<file path="src/rtl/rr_grant_scheduler_8.sv">
// Round-robin scheduler for one resource shared by 8 requesters.
// Grant is held while the winner keeps requesting, optionally capped at
// MAX_HOLD cycles; every release leaves one idle cycle before re-arbitration.
module rr_grant_scheduler_8 #(
  parameter int MAX_HOLD = 4
) (
  input  logic       clk,
  input  logic       rst,
  input  logic       en,
  input  logic [7:0] req,
  output logic [7:0] grant,
  output logic [2:0] grant_idx,
  output logic       grant_valid,
  output logic       timeout
);

  typedef enum logic {S_IDLE, S_GRANT} state_t;

  // Hold limit expressed as the hcnt value seen on the revoke edge.
  localparam logic [7:0] LP_LIM     = (MAX_HOLD == 0) ? 8'd0 : 8'(MAX_HOLD - 1);
  localparam bit         LP_LIMITED = (MAX_HOLD != 0);

  state_t     r_state;
  logic [2:0] r_ptr;
  logic [7:0] r_hcnt;
  logic [7:0] r_grant;
  logic [2:0] r_grant_idx;
  logic       r_grant_valid;
  logic       r_timeout;

  logic       w_found;
  logic [2:0] w_pick;
  logic       w_req_k;
  logic       w_limit;

  assign grant       = r_grant;
  assign grant_idx   = r_grant_idx;
  assign grant_valid = r_grant_valid;
  assign timeout     = r_timeout;

  assign w_req_k = req[r_grant_idx];
  assign w_limit = LP_LIMITED && (r_hcnt == LP_LIM);

  // Circular priority search starting at r_ptr; scanning the offsets downward
  // lets the smallest offset with a request win.
  always_comb begin
    logic [2:0] v_idx;
    w_found = 1'b0;
    w_pick  = r_ptr;
    v_idx   = r_ptr;
    for (int i = 7; i >= 0; i--) begin
      v_idx = r_ptr + 3'(i);
      if (req[v_idx]) begin
        w_found = 1'b1;
        w_pick  = v_idx;
      end
    end
  end

  // Scheduler FSM: arbitrate in IDLE, hold / release / time out in GRANT.
  always_ff @(posedge clk) begin
    if (rst) begin
      r_state       <= S_IDLE;
      r_ptr         <= 3'd0;
      r_hcnt        <= 8'd0;
      r_grant       <= 8'h00;
      r_grant_idx   <= 3'd0;
      r_grant_valid <= 1'b0;
      r_timeout     <= 1'b0;
    end else begin
      r_timeout <= 1'b0;
      case (r_state)
        S_IDLE: begin
          if (en && w_found) begin
            r_grant_idx   <= w_pick;
            r_grant       <= 8'(1) << w_pick;
            r_grant_valid <= 1'b1;
            r_hcnt        <= 8'd0;
            r_state       <= S_GRANT;
          end
        end
        S_GRANT: begin
          if (!w_req_k || w_limit) begin
            // Voluntary release takes precedence, so timeout only fires
            // when the requester is still asking at the limit.
            r_timeout     <= w_req_k;
            r_grant       <= 8'h00;
            r_grant_valid <= 1'b0;
            r_grant_idx   <= 3'd0;
            r_ptr         <= r_grant_idx + 3'd1;
            r_state       <= S_IDLE;
          end else if (r_hcnt != 8'hFF) begin
            r_hcnt <= r_hcnt + 8'd1;
          end
        end
        default: r_state <= S_IDLE;
      endcase
    end
  end

endmodule

</file>
<file path="config.mk">
export PLATFORM = asap7
export DESIGN_NAME = rr_grant_scheduler_8
export DESIGN_NICKNAME = d
export VERILOG_FILES = /design/src/rtl/rr_grant_scheduler_8.sv
export SDC_FILE = /design/constraint.sdc
export NUM_CORES = 1
export LEC_CHECK = 0
export ABC_AREA = 0
export ABC_CLOCK_PERIOD_IN_PS = 590
export BUFFER_PORTS_ARGS = -buffer_cell BUFx2_ASAP7_75t_R
export CORE_ASPECT_RATIO = 1.4
export CORE_MARGIN = 1
export CORE_UTILIZATION = 60
export CORNER = TC
export CTS_CLUSTER_DIAMETER = 8
export DETAILED_ROUTE_END_ITERATION = 6
export PLACE_DENSITY = 0.86
export SLEW_MARGIN = 15
export SYNTH_ARGS = -nofsm -noshare
export SYNTH_HDL_FRONTEND = slang
export SYNTH_SLANG_ARGS = --single-unit
</file>
<file path="constraint.sdc">
# times in ps, capacitances in fF
create_clock -name clk -period 590 [get_ports clk]
set_clock_uncertainty 5 [all_clocks]
set_input_delay 59 -clock clk [delete_from_list [all_inputs] [get_ports clk]]
set_output_delay 59 -clock clk [all_outputs]
set_load 0.5 [all_outputs]
</file>
==> results of run 1 <==
[synthesized netlist by cell type, types with 7 or more instances]
cell type / n
INVx1: 38
NAND2x1: 26
OA211x2: 26
DFFHQNx1: 25
OR3x1: 22
OA21x2: 20
AO21x1: 17
NOR2x1: 15
AND2x2: 9
BUFx2: 9
AO32x1: 8
XNOR2x2: 8
OAI21x1: 7
[final timing paths]
check / startpoint / end / slack (ps) / cells after the start
setup / recovery: r_ptr[1]$_SDFFE_PP0P_ / grant[0]$_SDFFE_PP0P_ / 126 / 10
hold / removal: rst / r_state$_SDFF_PP0_ / 36 / 2
setup reg to reg: r_ptr[1]$_SDFFE_PP0P_ / grant[0]$_SDFFE_PP0P_ / 126 / 10
hold reg to reg: grant[2]$_SDFFE_PP0P_ / grant[2]$_SDFFE_PP0P_ / 56 / 2
[metrics by stage]
stage / power (mW) / cell area, µm² / cells
6_report: 0.217 / 34.1 / 356
5_1_grt: 0.224 / 34.1 / 356
4_1_cts: 0.216 / 34.1 / 356
3_5_place_dp: 0.191 / 33.7 / 352
3_3_place_gp: 0.190 / 33.7 / 352
2_1_floorplan: 0.178 / 31.1 / 277
[kinds of logic (layout without fill, tap and decap cells)]
group	Yosys count	after routing	synth area share
flops	25	25	0.234
xor+xnor	10	10	0.0520
buf+inv	52	69	0.0933
compound gates	89	89	0.316
simple gates	101	101	0.304
[per-layer routing]
metal  vias up  track usage  share of wire
M4          13       0.0101          0.052
M2        1324        0.154           0.33
M3         103        0.221           0.60
M6           0            0              0
M7           -            0              0
M5           0       0.0264          0.022
M1        1013            -              -
[critical path: stages, from the launching register on]
cell and delay [ps]:
DFFHQNx1 133, BUFx3 53, NAND2x1 15, OA211x2 38, OR3x1 41, AO21x1 26
OA211x2 35, XNOR2x2 27, OAI21x1 19, AND2x2 28, AO32x1 25
[registers in the layout (all words and copies together) (netlist names)]
register and count:
grant_valid 1, r_ptr 3, grant 8, grant_idx 3, r_hcnt 8, timeout 1
r_state 1
[report_power, final]
group	total, mW	switching, mW	internal (mW)
Sequential	0.0662	0.00782	0.0584
Combinational	0.123	0.0617	0.0612
Clock	0.0275	0.0152	0.0124
[final cells by class]
class / instances / area (µm²)
fillers: 315 / 16.5
well taps: 62 / 1.81
repair buffers: 26 / 1.94
multi-input cells: 200 / 20.9
inverters: 39 / 1.72
flip-flops and latches: 25 / 7.29
clock buffers: 4 / 0.423
==> metrics, run 1 <==
Synth Flop Type=DFFHQNx1; CTS root buf=BUFx2; fin util=0.674; first-pass detailed-route iteration total=4; vias in the first global route=approximately 2,300; period utilization=0.787; Yosys top cell area share=0.234; RSZ-0062 raised after global routing=false; CTS Buf Count=3; sequential share of the synthesized area=0.234; post-cts resize count=0; fraction of layout cells with a size suffix above 1=0.347; M2 wire length=194 µm; min cycle time layout=around 460 ps; setup violators final=0; crit path max fanout=20; Peak Freq=between 2000 and 2500 MHz; Critical Path End Type=flop; Worst-path clk slew=45 ps; #FFs+latches synth=25; number of antenna repair diodes=0; TritonCTS clock tree=built; Die X=about 8 µm; Syn. warnings=1; Setup crit start kind=flop; synth top area cells=DFFHQNx1 (23%), OA211x2 (9.7%), NAND2x1 (7.3%), OA21x2 (6.6%), OR3x1 (6.2%); Fin Hold WS=~36 ps; largest net degree at the start of global routing=22; # rows=31; worst rel slew slack=0.454; Synth Net Count=288; leakage power=between 20 and 30 nW; PortBufs=23; Least-Margin Pin Slew=between 150 and 200 ps; vias post-DR=between 2,000 and 2,500; Sink Count=25; post-synth cell types=34; All-Layer GR Usage=0.0869; M4 WL=~31 µm; P per Cell Area=6360 mW/mm²; die span in y=approximately 11 µm; syn avg cell area=about 0.11 µm²; CTS max path bufs=2; worst hold path class=input pin to flop; arrival time worst endpoint=between 400 and 500 ps; Hold-fix buffers, CTS=0; VDD IR-drop max=~1.3 mV; Nets=306; RD Place Congestion=0.549; Setup Buffers After CTS=0; Core Area=50.6 µm²; global-route wire length before repair=972 µm; Syn Inst Count=roughly 280; initial drt markers=between 40 and 50; ANT nets after route=0; WP data required=approximately 620 ps; IO Count=24; Final Max Tran Viols=0; fin worst setup slack=126 ps; Post-DP HPWL=483 µm; most common cell after layout, fill and taps aside=INVx1; Post-Route WL=593 µm; full die area=between 80 and 90 µm²; status=finished clean; critical path type=flop to flop; pre-CTS setup slack=between 100 and 150 ps; grt ovf=0; H-tree depth=1; area grow syn2layout=9.61%; drt via density=between 6 and 7; post-synthesis cell area=~31 µm²; most frequent cells in the layout=INVx1 (38), NAND2x1 (26), OA211x2 (26), BUFx2 (26), DFFHQNx1 (25); Synth area leader=DFFHQNx1; Clock Latency Late Sink=~51 ps; routed wl M3=354 µm; ys async rst share=0; Max-Cap Viols=0; # DRC=0; Wirelength per Cell=1.67 µm; Fin. Hold Viols=0; Starting Density=0.615; setup tns final=0 ps
Note: power is estimated with default switching activity, not from simulation.
==> run 2, diff against run 1 <==
--- a/config.mk
+++ b/config.mk
@@ -6,15 +6,15 @@
 export NUM_CORES = 1
 export LEC_CHECK = 0
 export ABC_AREA = 0
-export ABC_CLOCK_PERIOD_IN_PS = 590
+export ABC_CLOCK_PERIOD_IN_PS = 382
 export BUFFER_PORTS_ARGS = -buffer_cell BUFx2_ASAP7_75t_R
 export CORE_ASPECT_RATIO = 1.4
 export CORE_MARGIN = 1
-export CORE_UTILIZATION = 60
+export CORE_UTILIZATION = 54
 export CORNER = TC
 export CTS_CLUSTER_DIAMETER = 8
 export DETAILED_ROUTE_END_ITERATION = 6
-export PLACE_DENSITY = 0.86
+export PLACE_DENSITY = 0.82
 export SLEW_MARGIN = 15
 export SYNTH_ARGS = -nofsm -noshare
 export SYNTH_HDL_FRONTEND = slang
==> constraint.sdc (replaced) <==
# times in ps, capacitances in fF
create_clock -name clk -period 382 [get_ports clk]
set_clock_uncertainty 5 [all_clocks]
set_input_delay 38.2 -clock clk [delete_from_list [all_inputs] [get_ports clk]]
set_output_delay 38.2 -clock clk [all_outputs]
set_load 0.5 [all_outputs]
==> metrics, run 2 (same netlist as run 1, synthesis figures left out) <==
CTS Buf Count=3 (unchanged); Fin. Hold Viols=0 (unchanged); largest net degree at the start of global routing=15 (-32%); Layout Cells excl Fill=379 (+6.5%); Cells after DPL=365 (+3.7%); Layout Cell Area excl Fill=36.6 µm² (+7.3%); Core Area=55.1 µm² (+8.8%); Critical Path End Type=flop; Final Max Tran Viols=0 (unchanged); leakage power=33.3 nW (+17%); Post-DP HPWL=511 µm (+5.8%); H-tree depth=1 (unchanged); Worst-path clk slew=45 ps (about the same); NetSw=138 µW (+62%); combinational share of power=0.610 (+0.043); setup tns final=-81.3 ps (-81.3 ps); drt via density=6.73 (-2.3%); # rows=32 (+3.2%); area grow syn2layout=17.6%; switch share=0.382 (-0.00845); Post-Route WL=639 µm (+7.8%); Starting Density=0.565 (-0.0495); vias post-DR=2,552 (+4.0%); PortBufs=23 (unchanged); CTS max path bufs=2 (unchanged); Hold-fix buffers, CTS=0 (unchanged); Die X=8.42 µm (+4.1%); initial drt markers=45 (-2.2%); Int Pwr=222 µW (+68%); period utilization=1.03 (+0.244); most frequent cells in the layout=INVx1 (36), OA211x2 (26), BUFx2 (26); global-route wire length before repair=1.04 mm (+6.6%); # DRC=0 (unchanged); Seq pwr share=0.273 (-0.033); worst rel slew slack=0.750 (+0.296); All-Layer GR Usage=0.0857 (-0.00120); setup violators final=9 (+9); first-pass detailed-route iteration total=4 (unchanged); critical path type=flop to flop; RD Place Congestion=0.538 (-2.0%); min cycle time layout=394 ps (-70.5 ps); P per Cell Area=9830 mW/mm² (+55%); Peak Freq=2540 MHz (+18%); most common cell after layout, fill and taps aside=INVx1; Sink Count=25 (unchanged); vias in the first global route=2,381 (+2.5%); fin util=0.665 (-0.00895); post-place instance area=34.9 µm² (+3.5%); arrival time worst endpoint=424 ps (-71 ps); IO Count=24 (unchanged); ANT nets after route=0 (unchanged); Setup crit start kind=flop; die span in y=11.0 µm (+4.4%); fraction of layout cells with a size suffix above 1=0.403 (+0.0562); CTS root buf=BUFx2; Least-Margin Pin Slew=80.0 ps (-94.6 ps); worst hold path class=input pin to flop; grt ovf=0 (unchanged); WP data required=413 ps (-209 ps); Fin Hold WS=13.6 ps (-22.7 ps); Max-Cap Viols=0 (unchanged); Wirelength per Cell=1.69 µm (+1.2%); full die area=92.4 µm² (+8.6%); number of antenna repair diodes=0 (unchanged); RSZ-0062 raised after global routing=true; crit path max fanout=11 (-45%); failing checks=setup timing; Clock power frac=0.117 (-0.010); Clock Latency Late Sink=51 ps (about the same); status=finished, violations left; VDD IR-drop max=2.07 mV (+57%); Nets=327 (+6.9%); fin worst setup slack=-11.6 ps (-138 ps); TritonCTS clock tree=built
[run 2: changes by cell type in the layout (fill, tap and decap cells not counted), sizes merged]
cell,before,now
BUF,30,51
[run 2: per-stage QoR]
step / power (mW) / worst slack [ps]
floorplan: 0.275 / 1.38
global placement: 0.303 / -1.66
detailed placement: 0.305 / -6.08
CTS: 0.355 / -7.51
global route: 0.371 / -20.2
finish: 0.360 / -11.6
[run 2: power by group through the flow]
| stage | Sequential (mW) | Clock, mW | Combinational (mW) |
|---|---|---|---|
| floorplan | 0.0992 | 0 | 0.176 |
| global placement | 0.101 | 0 | 0.202 |
| detailed placement | 0.101 | 0 | 0.204 |
| CTS | 0.0981 | 0.0430 | 0.214 |
| global route | 0.0986 | 0.0449 | 0.227 |
| finish | 0.0981 | 0.0421 | 0.219 |
[run 2: final timing paths]
check,startpoint,end,slack [ps],cells past startpoint
max,r_ptr[1]$_SDFFE_PP0P_,grant[0]$_SDFFE_PP0P_,-12,10
max reg2reg,r_ptr[1]$_SDFFE_PP0P_,grant[0]$_SDFFE_PP0P_,-12,10
min,rst,grant_idx[1]$_SDFFE_PP0P_,14,2
min reg2reg,grant[2]$_SDFFE_PP0P_,grant[2]$_SDFFE_PP0P_,57,2
[run 2: repair_timing]
| item | in CTS | in global routing |
|---|---|---|
| endpoints found under the setup margin | 9 | 13 |
| gates cloned | 2 | 0 |
| hold endpoints to repair | 0 | 0 |
| setup buffers | 6 | 2 |
| gates resized for setup | 9 | 2 |
| pin swaps | 15 | 2 |
[run 2: routing by layer]
layer,vias to the layer above,global-route usage,routed length (µm),part of all wire
M5,0,0.0228,16,0.025
M4,14,0.0134,38,0.059
M3,99,0.207,372,0.58
M1,1055,-,-,-
M7,-,0,0,0
M6,0,0,0,0
M2,1384,0.163,212,0.33
[run 2: area by class of cell]
| class | instances | area, µm² |
|---|---|---|
| Multi-Input combinational cell | 200 | 21.1 |
| Fill cell | 296 | 18.5 |
| Sequential cell | 25 | 7.29 |
| Timing Repair Buffer | 47 | 4.18 |
| Tap cell | 64 | 1.87 |
| Inverter | 39 | 1.75 |
| Clock buffer | 4 | 0.423 |
[run 2: worst max-delay path: stages, from the launching register on]
cell and delay, ps:
DFFHQNx1 78, BUFx3 36, NAND2x1 15, OA211x2 39, OR3x1 42, AO21x1 27
OA211x2 36, XNOR2x2 28, OAI21x1 18, AND2x2 27, AO32x1 25
==> run 3, diff against run 2 <==
--- a/config.mk
+++ b/config.mk
@@ -8,10 +8,12 @@
 export ABC_AREA = 0
 export ABC_CLOCK_PERIOD_IN_PS = 382
 export BUFFER_PORTS_ARGS = -buffer_cell BUFx2_ASAP7_75t_R
+export CAP_MARGIN = 20
 export CORE_ASPECT_RATIO = 1.4
 export CORE_MARGIN = 1
 export CORE_UTILIZATION = 54
 export CORNER = TC
+export CTS_BUF_LIST = BUFx16f_ASAP7_75t_R
 export CTS_CLUSTER_DIAMETER = 8
 export DETAILED_ROUTE_END_ITERATION = 6
 export PLACE_DENSITY = 0.82
==> metrics, run 3 (same netlist as run 1, synthesis figures left out) <==
status=finished, violations left; failing checks=setup timing; Core Area=55.1 µm² (unchanged); setup tns final=-18.6 ps (+62.6 ps); FILL cells=287 (-3.0%); period utilization=1.01 (-0.0176); Critical Path Start=r_ptr[1]$_SDFFE_PP0P_; Final Max Tran Viols=0 (unchanged); WP data required=401 ps (-12 ps); critical path type=flop to flop; die span in y=11.0 µm (unchanged); arrival time worst endpoint=406 ps (-18 ps); Critical Path End Type=flop; switch share=0.355 (-0.0271); fraction of layout cells with a size suffix above 1=0.418 (+0.0145); PortBufs=23 (unchanged); post-place instance area=34.9 µm² (unchanged); RD Place Congestion=0.538 (unchanged); Starting Density=0.565 (unchanged); Clock Latency Late Sink=37 ps (-14 ps); TritonCTS clock tree=built; Post-DP HPWL=511 µm (unchanged); overall power=406 µW (+13%); RSZ-0062 raised after global routing=true; Least-Margin Pin Slew=85.8 ps (+5.77 ps); CTS Buf Count=3 (unchanged); Worst R2R Start=r_ptr[1]$_SDFFE_PP0P_; drt via density=6.83 (+1.4%); CTS root buf=BUFx16f; Hold-fix buffers, CTS=0 (unchanged); most common cell after layout, fill and taps aside=INVx1; R2R depth=10 (unchanged); worst rel slew slack=0.732 (-0.0180); H-tree depth=1 (unchanged); HP Start=rst; initial drt markers=37 (-18%); grt ovf=0 (unchanged); full die area=92.4 µm² (unchanged); # rows=32 (unchanged); Post-Route WL=653 µm (+2.2%); P per Cell Area=10,800 mW/mm² (+10%); leakage power=34.7 nW (+4.2%); most frequent cells in the layout=INVx1 (36), OA211x2 (26), DFFHQNx1 (25); number of antenna repair diodes=0 (unchanged); vias post-DR=2,594 (+1.6%); Setup crit start kind=flop; global-route wire length before repair=1.04 mm (+0.29%); Peak Freq=2580 MHz (+1.7%); IO Count=24 (unchanged); Wirelength per Cell=1.72 µm (+1.9%); fin worst setup slack=-4.90 ps (+6.71 ps); Fin. Hold Viols=0 (unchanged); VDD IR-drop max=2.66 mV (+28%); Seq pwr share=0.246 (-0.027); Die X=8.42 µm (unchanged); Nets=328 (+0.31%); min cycle time layout=387 ps (-6.71 ps); combinational share of power=0.549 (-0.061); area grow syn2layout=20.6%; ANT nets after route=0 (unchanged); Hold Crit Depth=2 (unchanged); Worst-path clk slew=12 ps (-33 ps); Max-Cap Viols=0 (unchanged); Cells after DPL=365 (unchanged); All-Layer GR Usage=0.0863 (+0.000628); Clock power frac=0.205 (+0.088); setup violators final=5 (-4); vias in the first global route=2,381 (unchanged); # DRC=0 (unchanged); CTS max path bufs=2 (unchanged); first-pass detailed-route iteration total=4 (unchanged); largest net degree at the start of global routing=15 (unchanged); crit path max fanout=6 (-5); Layout Cells excl Fill=380 (+0.26%); NetSw=144 µW (+5.0%); Int Pwr=262 µW (+18%); Layout Cell Area excl Fill=37.5 µm² (+2.5%); worst hold path class=input pin to flop; Sink Count=25 (unchanged)
-- run 3: changes by cell type in the layout (fill, tap and decap cells not counted), sizes merged --
cell  before  now
INV       39   40
-- run 3: cell type report --
type                            count  area [µm²]  share of cell area
Multi-Input combinational cell    200        21.3               0.568
Sequential cell                    25        7.29               0.194
Timing Repair Buffer               48        4.27               0.114
Tap cell                           64        1.87              0.0497
Inverter                           39        1.75              0.0466
Clock buffer                        3       0.962              0.0257
Clock inverter                      1      0.0583             0.00155
-- run 3: power groups by stage --
stage	Sequential, mW	Combinational (mW)	Clock, mW
floorplan	0.0992	0.176	0
global placement	0.101	0.202	0
detailed placement	0.101	0.204	0
CTS	0.0998	0.216	0.0835
global route	0.100	0.231	0.0860
finish	0.0999	0.223	0.0833
-- run 3: worst paths after layout --
path / to / slack [ps]
worst max-delay path: grant[0]$_SDFFE_PP0P_ / -5
worst min-delay path: grant_idx[1]$_SDFFE_PP0P_ / 38
worst max register to register: grant[0]$_SDFFE_PP0P_ / -5
worst min register to register: grant[5]$_SDFFE_PP0P_ / 59
-- run 3: worst max-delay path, cell delays in order, from the launching register on --
cell	delay (ps)
DFFHQNx1	68
BUFx6f	32
OR2x6	25
XNOR2x2	35
OR3x1	42
AO21x1	26
OA211x2	36
XNOR2x2	28
OAI21x1	19
AND2x2	29
AO32x1	25
-- run 3: layer usage --
| layer | up-vias | wire, µm | GRT usage |
|---|---|---|---|
| M3 | 130 | 382 | 0.209 |
| M1 | 1056 | - | - |
| M7 | - | 0 | 0 |
| M4 | 15 | 42 | 0.0147 |
| M2 | 1393 | 211 | 0.161 |
| M6 | 0 | 0 | 0 |
| M5 | 0 | 17 | 0.0255 |
-- run 3: through the flow --
step,setup slack (ps),hold WS [ps],utilization
6_report,-4.90,38.5,0.681
5_1_grt,-9.85,40.7,0.681
2_1_floorplan,1.38,54.8,-
3_5_place_dp,-6.08,58.6,0.633
4_1_cts,0.447,37.1,0.674
3_3_place_gp,-1.66,58.2,0.633
-- run 3: timing repair --
action / 4_1_cts / 5_1_grt
endpoints found under the hold margin: 0 / 0
gates cloned: 2 / 0
setup endpoints to repair: 3 / 11
setup buffers: 6 / 3
resized for setup: 10 / 5
pin swaps: 16 / 11
